## config.mk

```make
export PLATFORM = asap7
export DESIGN_NAME = axi4s_downsizer_flat
export DESIGN_NICKNAME = d
export VERILOG_FILES = /design/src/rtl/axi4s_pkg.sv /design/src/rtl/axi4_stream_if.sv /design/src/rtl/axi4s_downsizer.sv /design/src/flat_wrapper.sv
export SDC_FILE = /design/constraint.sdc
export NUM_CORES = 1
export LEC_CHECK = 0
export ABC_AREA = 1
export BUFFER_PORTS_ARGS = -buffer_cell BUFx2_ASAP7_75t_R
export CORE_MARGIN = 1
export CORE_UTILIZATION = 40
export CORNER = TC
export DETAILED_ROUTE_END_ITERATION = 8
export SYNTH_ARGS = -nofsm -noshare
export SYNTH_HDL_FRONTEND = slang
export SYNTH_SLANG_ARGS = --single-unit
```

## constraint.sdc

```tcl
# times in ps, capacitances in fF
create_clock -name aclk -period 390 [get_ports aclk]
set_input_delay 58.5 -clock aclk [delete_from_list [all_inputs] [get_ports aclk]]
set_output_delay 58.5 -clock aclk [all_outputs]
set_load 3 [all_outputs]
```

## src/rtl/axi4s_pkg.sv

```systemverilog
// Shared AXI4-Stream typedefs used by the stream width converters and FIFOs.
package axi4s_pkg;

    // Holding register empty (IDLE) or carrying a beat still being sliced (SEND).
    typedef enum logic {
        IDLE = 1'b0,
        SEND = 1'b1
    } state_t;

endpackage

```

## src/rtl/axi4_stream_if.sv

```systemverilog
// Minimal AXI4-Stream bundle: S is the receiving side, M the driving side.
interface axi4_stream_if #(
    parameter int AXI4SDATALEN = 32
);
    logic                    TVALID;
    logic                    TREADY;
    logic                    TLAST;
    logic [AXI4SDATALEN-1:0] TDATA;

    modport S (input TVALID, input TDATA, input TLAST, output TREADY);
    modport M (output TVALID, output TDATA, output TLAST, input TREADY);
endinterface

```

## src/rtl/axi4s_downsizer.sv

```systemverilog
// Splits each wide AXI4-Stream beat into RATIO narrow beats, with no bubble
// between consecutive wide beats when the input keeps up.
module axi4s_downsizer
    import axi4s_pkg::*;
#(
    parameter int WR_DLEN   = 32,
    parameter int RD_DLEN   = 8,
    parameter int LSB_FIRST = 1
) (
    input  logic      aclk,
    input  logic      aresetn,
    axi4_stream_if.S  wr,
    axi4_stream_if.M  rd,
    output state_t    state_dbg
);
    localparam int RATIO = WR_DLEN / RD_DLEN;
    localparam int CW    = $clog2(RATIO);
    localparam logic [CW-1:0] CNT_MAX = CW'(RATIO - 1);

    if (((WR_DLEN % RD_DLEN) != 0) || (RATIO < 2)) begin : g_bad_ratio
        $error("axi4s_downsizer: WR_DLEN must be an integer multiple (>=2) of RD_DLEN");
    end

    state_t              state;
    logic [CW-1:0]       cnt;
    logic [WR_DLEN-1:0]  hold;
    logic                hold_last;
    logic [CW-1:0]       idx;
    logic                last_slice;
    logic                wr_hs;
    logic                rd_hs;

    // Handshake: a transfer happens on a rising edge where TVALID and TREADY are
    // both high; once TVALID is up, TDATA/TLAST hold until that transfer.
    assign last_slice = (cnt == CNT_MAX);
    assign idx        = (LSB_FIRST != 0) ? cnt : (CNT_MAX - cnt);
    assign wr_hs      = wr.TVALID && wr.TREADY;
    assign rd_hs      = rd.TVALID && rd.TREADY;

    // Ready is combinational on rd.TREADY so a new beat can replace the last slice.
    assign wr.TREADY = aresetn && ((state == IDLE) || (last_slice && rd.TREADY));
    assign rd.TVALID = (state == SEND);
    assign rd.TDATA  = (state == SEND) ? hold[idx*RD_DLEN +: RD_DLEN] : '0;
    assign rd.TLAST  = (state == SEND) && hold_last && last_slice;
    assign state_dbg = state;

    always_ff @(posedge aclk) begin
        if (!aresetn) begin
            state     <= IDLE;
            cnt       <= '0;
            hold      <= '0;
            hold_last <= 1'b0;
        end else begin
            case (state)
                IDLE: begin
                    if (wr_hs) begin
                        hold      <= wr.TDATA;
                        hold_last <= wr.TLAST;
                        cnt       <= '0;
                        state     <= SEND;
                    end
                end
                SEND: begin
                    if (rd_hs) begin
                        if (!last_slice) begin
                            cnt <= cnt + 1'b1;
                        end else if (wr_hs) begin
                            hold      <= wr.TDATA;
                            hold_last <= wr.TLAST;
                            cnt       <= '0;
                        end else begin
                            cnt   <= '0;
                            state <= IDLE;
                        end
                    end
                end
                default: state <= IDLE;
            endcase
        end
    end

endmodule

```

## src/flat_wrapper.sv

```systemverilog
// flat-port wrapper written by rule: the top's interface ports become plain ports
module axi4s_downsizer_flat import axi4s_pkg::*;
#(
    parameter int WR_DLEN   = 32,
    parameter int RD_DLEN   = 8,
    parameter int LSB_FIRST = 1
)
  (aclk, aresetn, state_dbg, wr_TVALID, wr_TDATA, wr_TLAST, wr_TREADY, rd_TVALID, rd_TDATA, rd_TLAST, rd_TREADY);
  axi4_stream_if #(.AXI4SDATALEN(32)) wr_i ();
  axi4_stream_if #(.AXI4SDATALEN(8)) rd_i ();
  input  logic aclk;
  input  logic aresetn;
  output state_t state_dbg;
  input wire logic [$bits(wr_i.TVALID)-1:0] wr_TVALID;
  input wire logic [$bits(wr_i.TDATA)-1:0] wr_TDATA;
  input wire logic [$bits(wr_i.TLAST)-1:0] wr_TLAST;
  output wire logic [$bits(wr_i.TREADY)-1:0] wr_TREADY;
  output wire logic [$bits(rd_i.TVALID)-1:0] rd_TVALID;
  output wire logic [$bits(rd_i.TDATA)-1:0] rd_TDATA;
  output wire logic [$bits(rd_i.TLAST)-1:0] rd_TLAST;
  input wire logic [$bits(rd_i.TREADY)-1:0] rd_TREADY;
  assign wr_i.TVALID = wr_TVALID;
  assign wr_i.TDATA = wr_TDATA;
  assign wr_i.TLAST = wr_TLAST;
  assign wr_TREADY = wr_i.TREADY;
  assign rd_TVALID = rd_i.TVALID;
  assign rd_TDATA = rd_i.TDATA;
  assign rd_TLAST = rd_i.TLAST;
  assign rd_i.TREADY = rd_TREADY;
  axi4s_downsizer #(.WR_DLEN(WR_DLEN), .RD_DLEN(RD_DLEN), .LSB_FIRST(LSB_FIRST)) u_core (.aclk(aclk), .aresetn(aresetn), .wr(wr_i), .rd(rd_i), .state_dbg(state_dbg));
endmodule
```

==> metrics.txt, run 1 <==
DR iter-0 viols 58; GPL Wtd Cong between 0.5 and 0.6; CTS root buf BUFx2; Reg2Reg Depth 5; YS warnings 1; Die Area approximately 140 um^2; setup_tns 0 ps; post-route minimum period 374 ps; core area 96.6 um^2; total track usage 0.0584; Max Slew Vio Count 0; max_cap viols 0; standard-cell rows 36; Crit Path Class reg -> out; Data required, critical path 332 ps; Die Y 12.0 um; worst-path fanout max 17; sequential area share after synthesis 0.262; period utilization 0.958; final setup fails 0; die width 12.0 um; Hold WC Path Type in -> reg; PwrDens approximately 5800 nW/um^2; Top FF cell, synth DFFHQNx1; port bufs 48; Fill cells 494; FMAX ~2700 MHz; wirelength, routed 666 um; clk sinks 36; M3 Wirelength 300 um; largest cells by area after synthesis DFFHQNx1, NAND3x2, NAND2x2; most common cell in the netlist DFFHQNx1; ANT cells 0; crit path capture type output port; Hold Violations, Final 0; Final HPWL DP between 400 and 500 um; Worst Skew 4.39 ps; crit path launch type flop; Synth top cells by count DFFHQNx1, OAI21x1, NOR2x1; Post-Syn Area per Cell roughly 0.16 um^2; register area 10.5 um^2; placed insts 361; antenna viol nets, final 0; top cell type's share of synthesized area 0.262; CP max stage delay roughly 100 ps; first-pass GRT wire length 1090 um; RSZ-0062 raised after global routing no; Max IR drop VDD roughly 1.9 mV; worst slack at placement 81.7 ps; Yosys reg bits 36; Starting Density 0.415; actual slew at the worst max-slew pin 153 ps; CTS resizes 0; number of global-route vias before repair between 2000 and 2500; status finished clean; WL M4 40 um; Leak Pwr 0.0349 uW; Layout Nets 333; drt pass-1 iters 3; # IOs 49; largest net degree at the start of global routing 35; # DRC 0; cts hold-fix bufs 0; RR Endpoint u_core.hold[28]; Worst Setup SP u_core.cnt[0]; Post-Syn Nets 292; total CTS buffers 5; final non-filler cell total 369; Worst EP arrival 315 ps; area of the multi-input gates 26.3 um^2; CP endpoint rd_TDATA[5]; Slowest cell on crit path DFFHQNx1; share of cells above drive strength 1 0.471; Distinct cells, synth 24; largest area contributor in the synthesized netlist DFFHQNx1; vias per inst between 6 and 7; worst setup margin about 16 ps; postcts setup bufs 0; Reg clk slew, reported paths 33 ps; Async S/R FF share, synth 0; crit path cell chain INVx2, OR3x1, OA21x2, AOI21x1, BUFx2; Clock Latency Late Sink approximately 53 ps; GRT overflow 0; Reg-to-Reg Start u_core.cnt[0]; r2r setup slk slightly below 90 ps; CTS tree built; cell area after synthesis 40.0 um^2; Syn Inst Count about 260; H-tree depth 2; vias ~2200; Clock Path Buffers 2; worst rel slew slack 0.523; DR WL/cell 1.80 um; Layout area overhead 10.5%; M2 Wirelength 299 um
power by group:
group          leakage, uW  switching [uW]  internal, uW  total (uW)
Combinational       0.0262            46.7          25.8        72.5
Clock             0.000614            36.1          22.7        58.8
Sequential         0.00808            6.64           118         125
cells in the final DEF, fill, tap and decap left out, types with 7 or more instances in the layout:
master	Yosys	layout
OAI21x1	34	34
NOR2x1	33	33
AOI21x1	11	11
OR3x1	10	10
BUFx2	6	54
DFFHQNx1	36	36
NAND2x2	31	31
OA21x2	8	8
NAND3x2	29	29
BUFx3	5	7
AO21x1	18	18
flip-flops by register name (all words and copies together) (netlist names):
register and cells:
u_core.cnt 2, u_core.hold 32, u_core.hold_last 1, u_core.rd.TVALID 1
cells by family after synthesis:
family                 after synthesis  synth area share
XOR/XNOR                             1           0.00401
buffers and inverters               30            0.0819
AO/OA/AOI/OAI                       71             0.191
AND/OR/NAND/NOR                    117             0.461
flip-flops                          36             0.262
cell type report:
| class | count | area share |
|---|---|---|
| well taps | 72 | 0.0475 |
| flip-flops and latches | 36 | 0.237 |
| clock buffers | 8 | 0.0142 |
| inverters | 8 | 0.00956 |
| multi-input cells | 189 | 0.594 |
| repair buffers | 56 | 0.0979 |
through the flow:
stage | hold slack, ps | cell area [um^2] | power [uW] | utilization
finish | 25.3 | 44.2 | 256 | 0.458
global route | 21.3 | 44.2 | 265 | 0.458
CTS | 24.4 | 44.2 | 259 | 0.458
detailed placement | 71.5 | 43.6 | 203 | 0.452
global placement | 71.5 | 43.6 | 203 | 0.452
floorplan | 65.5 | 40.0 | 191 | -
worst min path at each step:
stage	startpoint	depth (start not counted)	slack [ps]	endpoint
after floorplan	aresetn	1	66	u_core.rd.TVALID
after global placement	u_core.hold_last	3	72	u_core.hold_last
after detailed placement	u_core.hold[7]	3	72	u_core.hold[7]
after CTS	wr_TDATA[9]	3	24	u_core.hold[9]
after global routing	aresetn	2	21	u_core.rd.TVALID
final	wr_TDATA[9]	3	25	u_core.hold[9]
routing by layer:
layer,part of all wire,track usage
M7,0,0
M6,0,0
M5,0.038,0.0208
M3,0.45,0.104
M4,0.060,0.0198
M2,0.45,0.144
critical path, delay by kind of cell, from the launching register on:
| kind | cells | cell delay [ps] |
|---|---|---|
| and+or+nand+nor | 1 | 41 |
| buffers and inverters | 2 | 81 |
| DFF | 1 | 105 |
| AOI/OAI and AO/OA | 2 | 32 |
(Power assumes the default switching activity.)
==> run 2: changes to the inputs <==
- CAP_MARGIN: not set -> 10
- REMOVE_ABC_BUFFERS: not set -> 1
==> run 2 against run 1 <==
Net effect:
- clock skew is 0.17 ps higher
- flip-flop and latch count is the same
- setup slack better by 0.68 ps
- wire length up 1.2%
- via count up 3.3%
- sequential power is essentially flat
- global-route usage increased by 0.21 points
- critical path type unchanged
- largest cell class unchanged
- largest power group unchanged
==> metrics.txt, run 2 (synthesis gave the netlist of run 1 again) <==
WL M4 51 um (+28%); die width 12.0 um (unchanged); top flop regs u_core.hold (32), u_core.cnt (2); actual slew at the worst max-slew pin 156 ps (+3.77 ps); M3 Wirelength 302 um (+0.67%); GRT overflow 0 (unchanged); crit path launch type flop; Reg clk slew, reported paths 37 ps (+5 ps); Final HPWL DP 495 um (-0.56%); period utilization 0.956 (-0.00175); standard-cell rows 36 (unchanged); final core occ 0.464 (+0.00559); worst setup margin 17.1 ps (+0.683 ps); drt pass-1 iters 3 (unchanged); share of cells above drive strength 1 0.475 (+0.00354); Crit Path Class reg -> out; Layout area overhead 11.8%; most frequent cells in the layout BUFx2, DFFHQNx1, OAI21x1, NOR2x1, NAND2x2; Worst EP arrival 314 ps (about the same); vias per inst 6.25 (+2.8%); Clock Latency Late Sink 53 ps (about the same); wirelength, routed 674 um (+1.2%); vias 2317 (+3.3%); clk sinks 36 (unchanged); postcts setup bufs 0 (unchanged); # IOs 49 (unchanged); worst slack at placement 86.7 ps (+4.96 ps); CTS root buf BUFx2; status finished clean; Top reg by flops u_core.hold; largest net degree at the start of global routing 37 (+5.7%); cts hold-fix bufs 0 (unchanged); antenna viol nets, final 0 (unchanged); crit path capture type output port; GPL Wtd Cong 0.516 (-2.1%); max FFs per register 32 (unchanged); first-pass GRT wire length 1140 um (+3.8%); Data required, critical path 332 ps (about the same); setup_tns 0 ps (unchanged); final setup fails 0 (unchanged); Layout Nets 335 (+0.60%); PwrDens 6310 nW/um^2 (+8.9%); post-route minimum period 373 ps (-0.683 ps); # DRC 0 (unchanged); Hold Slack 23.3 ps (-1.97 ps); number of global-route vias before repair 2288 (+3.5%); ANT cells 0 (unchanged); Worst Skew 4.56 ps (+0.173 ps); CTS tree built; worst rel slew slack 0.511 (-0.0118); Hold WC Path Type in -> reg; DR iter-0 viols 52 (-10%); H-tree depth 2 (unchanged); port bufs 48 (unchanged); FMAX 2680 MHz (+0.18%); core area 96.6 um^2 (unchanged); Die Y 12.0 um (unchanged); CTS resizes 0 (unchanged); worst-path fanout max 12 (-5); total track usage 0.0605 (+0.00206); Die Area 144 um^2 (unchanged); Clock Path Buffers 2 (unchanged); Max IR drop VDD 3.38 mV (+78%); commonest non-fill, non-tap cell in the layout BUFx2; Starting Density 0.415 (unchanged); DR WL/cell 1.82 um (+0.66%); total CTS buffers 5 (unchanged); Fill cells 481 (-2.6%); r2r setup slk 83 ps (-5 ps); Max Slew Vio Count 0 (unchanged); Hold Violations, Final 0 (unchanged); Leak Pwr 0.0359 uW (+2.7%); M2 Wirelength 302 um (+1.0%); RSZ-0062 raised after global routing no; max_cap viols 0 (unchanged)
==> run 2: cell count changes in the layout (fill, tap and decap cells not counted) <==
| cell | change |
|---|---|
| BUFx2 | -1 |
| BUFx24 | +1 |
| BUFx3 | +2 |
==> run 2: area by class of cell <==
class / count / area, um^2 / share of cell area
Clock buffer: 8 / 0.991 / 0.0221
Tap cell: 72 / 2.10 / 0.0469
Timing Repair Buffer: 58 / 4.51 / 0.101
Multi-Input combinational cell: 189 / 26.3 / 0.586
Sequential cell: 36 / 10.5 / 0.234
Inverter: 8 / 0.423 / 0.00944
==> run 2: metal layers <==
metal | vias up | track usage | part of all wire
M7 | - | 0 | 0
M6 | 0 | 0 | 0
M5 | 0 | 0.0163 | 0.028
M4 | 20 | 0.0231 | 0.076
M3 | 104 | 0.104 | 0.45
M2 | 1281 | 0.154 | 0.45
M1 | 912 | - | -
==> run 2: final timing paths <==
| check | from | endpoint | cells after the start |
|---|---|---|---|
| worst max-delay path | u_core.cnt[1] | rd_TDATA[0] | 5 |
| worst min-delay path | wr_TDATA[7] | u_core.hold[7] | 3 |
| worst max register to register | u_core.cnt[1] | u_core.hold[12] | 6 |
| worst min register to register | u_core.hold[9] | u_core.hold[9] | 3 |
==> run 2: worst max-delay path, stage by stage, from the launching register on <==
cell,delay (ps)
DFFHQNx1,106
NOR2x2,36
INVx1,42
OA21x2,34
AOI21x1,11
BUFx2,27
==> run 2: where the power goes <==
| part | total (uW) | internal, uW | switching, uW |
|---|---|---|---|
| clock network | 84.3 | 45.6 | 38.8 |
| registers | 124 | 118 | 5.86 |
| logic | 74.1 | 26.4 | 47.6 |
==> run 2: metrics by stage <==
stage	power, uW	instances	area, um^2
global placement	204	363	43.8
detailed placement	204	363	43.8
finish	283	371	44.8
CTS	284	371	44.8
floorplan	180	233	37.2
global route	291	371	44.8
==> run 3: changes to the inputs <==
- CELL_PAD_IN_SITES_DETAIL_PLACEMENT: not set -> 1
- CELL_PAD_IN_SITES_GLOBAL_PLACEMENT: not set -> 2
- PLACE_DENSITY_LB_ADDON: not set -> 0.1
==> run 3 against run 2 <==
Net effect:
- highest routed layer unchanged
- worst hold slack gained 0.56 ps
- largest cell class unchanged
- flip-flop and latch count unchanged
- first-iteration DRC count is 50% higher
- clock power shrank 30%
==> metrics.txt, run 3 (synthesis gave the netlist of run 1 again) <==
clk sinks 36 (unchanged); postcts setup bufs 0 (unchanged); vias per inst 5.99 (-4.1%); wirelength, routed 695 um (+3.1%); share of cells above drive strength 1 0.478 (+0.00349); Worst EP arrival 292 ps (-23 ps); largest net degree at the start of global routing 37 (unchanged); period utilization 0.898 (-0.0580); DR WL/cell 1.86 um (+2.6%); status finished clean; WHS Path Cells 3 (unchanged); RR Endpoint u_core.hold[11]; Die Area 144 um^2 (unchanged); Hold Violations, Final 0 (unchanged); number of global-route vias before repair 2453 (+7.2%); Starting Density 0.415 (unchanged); Reg clk slew, reported paths 34 ps (-3 ps); Layout Nets 337 (+0.60%); core area 96.6 um^2 (unchanged); placed insts 365 (+0.55%); cts hold-fix bufs 0 (unchanged); # IOs 49 (unchanged); max FFs per register 32 (unchanged); total track usage 0.0638 (+0.00329); FMAX 2850 MHz (+6.5%); Clock Path Buffers 2 (unchanged); total CTS buffers 5 (unchanged); Crit Path Class reg -> out; CTS resizes 0 (unchanged); crit path launch type flop; vias 2233 (-3.6%); final non-filler cell total 373 (+0.54%); RSZ-0062 raised after global routing no; most frequent cells in the layout BUFx2, DFFHQNx1, OAI21x1, NOR2x1, NAND2x2; Top reg by flops u_core.hold; Finished Cell Area 44.8 um^2 (about the same); post-route minimum period 350 ps (-22.6 ps); Max Slew Vio Count 0 (unchanged); CP endpoint rd_TDATA[4]; GRT overflow 0 (unchanged); r2r setup slk 109 ps (+27 ps); worst rel slew slack 0.468 (-0.0428); final setup fails 0 (unchanged); die width 12.0 um (unchanged); PwrDens 5770 nW/um^2 (-8.5%); Worst Setup SP u_core.cnt[0]; worst-path fanout max 17 (+5); # DRC 0 (unchanged); H-tree depth 2 (unchanged); Hold Slack 23.9 ps (+0.557 ps); ANT cells 0 (unchanged); standard-cell rows 36 (unchanged); Data required, critical path 332 ps (about the same); Final HPWL DP 516 um (+4.1%); crit path capture type output port; DR iter-0 viols 78 (+50%); Worst Skew 4.20 ps (-0.357 ps); Reg2Reg Depth 6 (unchanged); Layout area overhead 11.9% (about the same); antenna viol nets, final 0 (unchanged); top flop regs u_core.hold (32), u_core.cnt (2); GPL Wtd Cong 0.519 (+0.52%); Die Y 12.0 um (unchanged); drt pass-1 iters 2 (-1); Max IR drop VDD 1.43 mV (-58%); CTS tree built; actual slew at the worst max-slew pin 170 ps (+13.7 ps); commonest non-fill, non-tap cell in the layout BUFx2; CTS root buf BUFx2; Clock Latency Late Sink 53 ps (about the same); port bufs 48 (unchanged); Leak Pwr 0.0360 uW (+0.29%); Reg-to-Reg Start u_core.cnt[0]; Area after DPL 44.2 um^2 (+0.93%); Hold WC Path Type in -> reg; max_cap viols 0 (unchanged); first-pass GRT wire length 1190 um (+4.5%)
## run 3: cell types whose count changed in the layout (fill, tap and decap cells not counted), sizes merged
cell	change
BUF	+2
## run 3: power breakdown
part           total (uW)  internal (uW)  switching (uW)
Sequential            124            118            5.55
Clock                59.3           22.7            36.6
Combinational        75.6           27.6            48.0
## run 3: worst min path at each step
stage                       endpoint  slack, ps             from
floorplan           u_core.rd.TVALID         66          aresetn
global placement     u_core.hold[31]         72  u_core.hold[31]
detailed placement   u_core.hold[11]         72  u_core.hold[11]
CTS                   u_core.hold[5]         23      wr_TDATA[5]
global route         u_core.hold[13]         21     wr_TDATA[13]
finish                u_core.hold[9]         24      wr_TDATA[9]
## run 3: cell type report
| type | count | area (um^2) |
|---|---|---|
| timing repair buffer | 60 | 4.91 |
| multi-input combinational | 189 | 26.3 |
| inverter | 8 | 0.423 |
| fill | 641 | 51.8 |
| clock buffer | 8 | 0.627 |
| tap | 72 | 2.10 |
| sequential | 36 | 10.5 |
## run 3: through the flow
stage	setup WS [ps]	power, uW	setup TNS, ps	utilization
2_1_floorplan	-204	180	-6273	-
3_3_place_gp	105	205	0	0.458
3_5_place_dp	105	205	0	0.458
4_1_cts	38.5	262	0	0.464
5_1_grt	26.3	268	0	0.464
6_report	39.7	259	0	0.464
## run 3: worst max-delay path, cell delays in order (launching register included)
cell      delay (ps)
DFFHQNx1          68
BUFx3             36
INVx2             33
OR3x1             38
OA21x2            19
AOI21x1           13
BUFx2             27
## run 3: per-layer routing
metal	GRT usage	routed length [um]
M7	0	0
M6	0	0
M5	0.0199	27
M4	0.0228	40
M3	0.118	327
M2	0.152	299
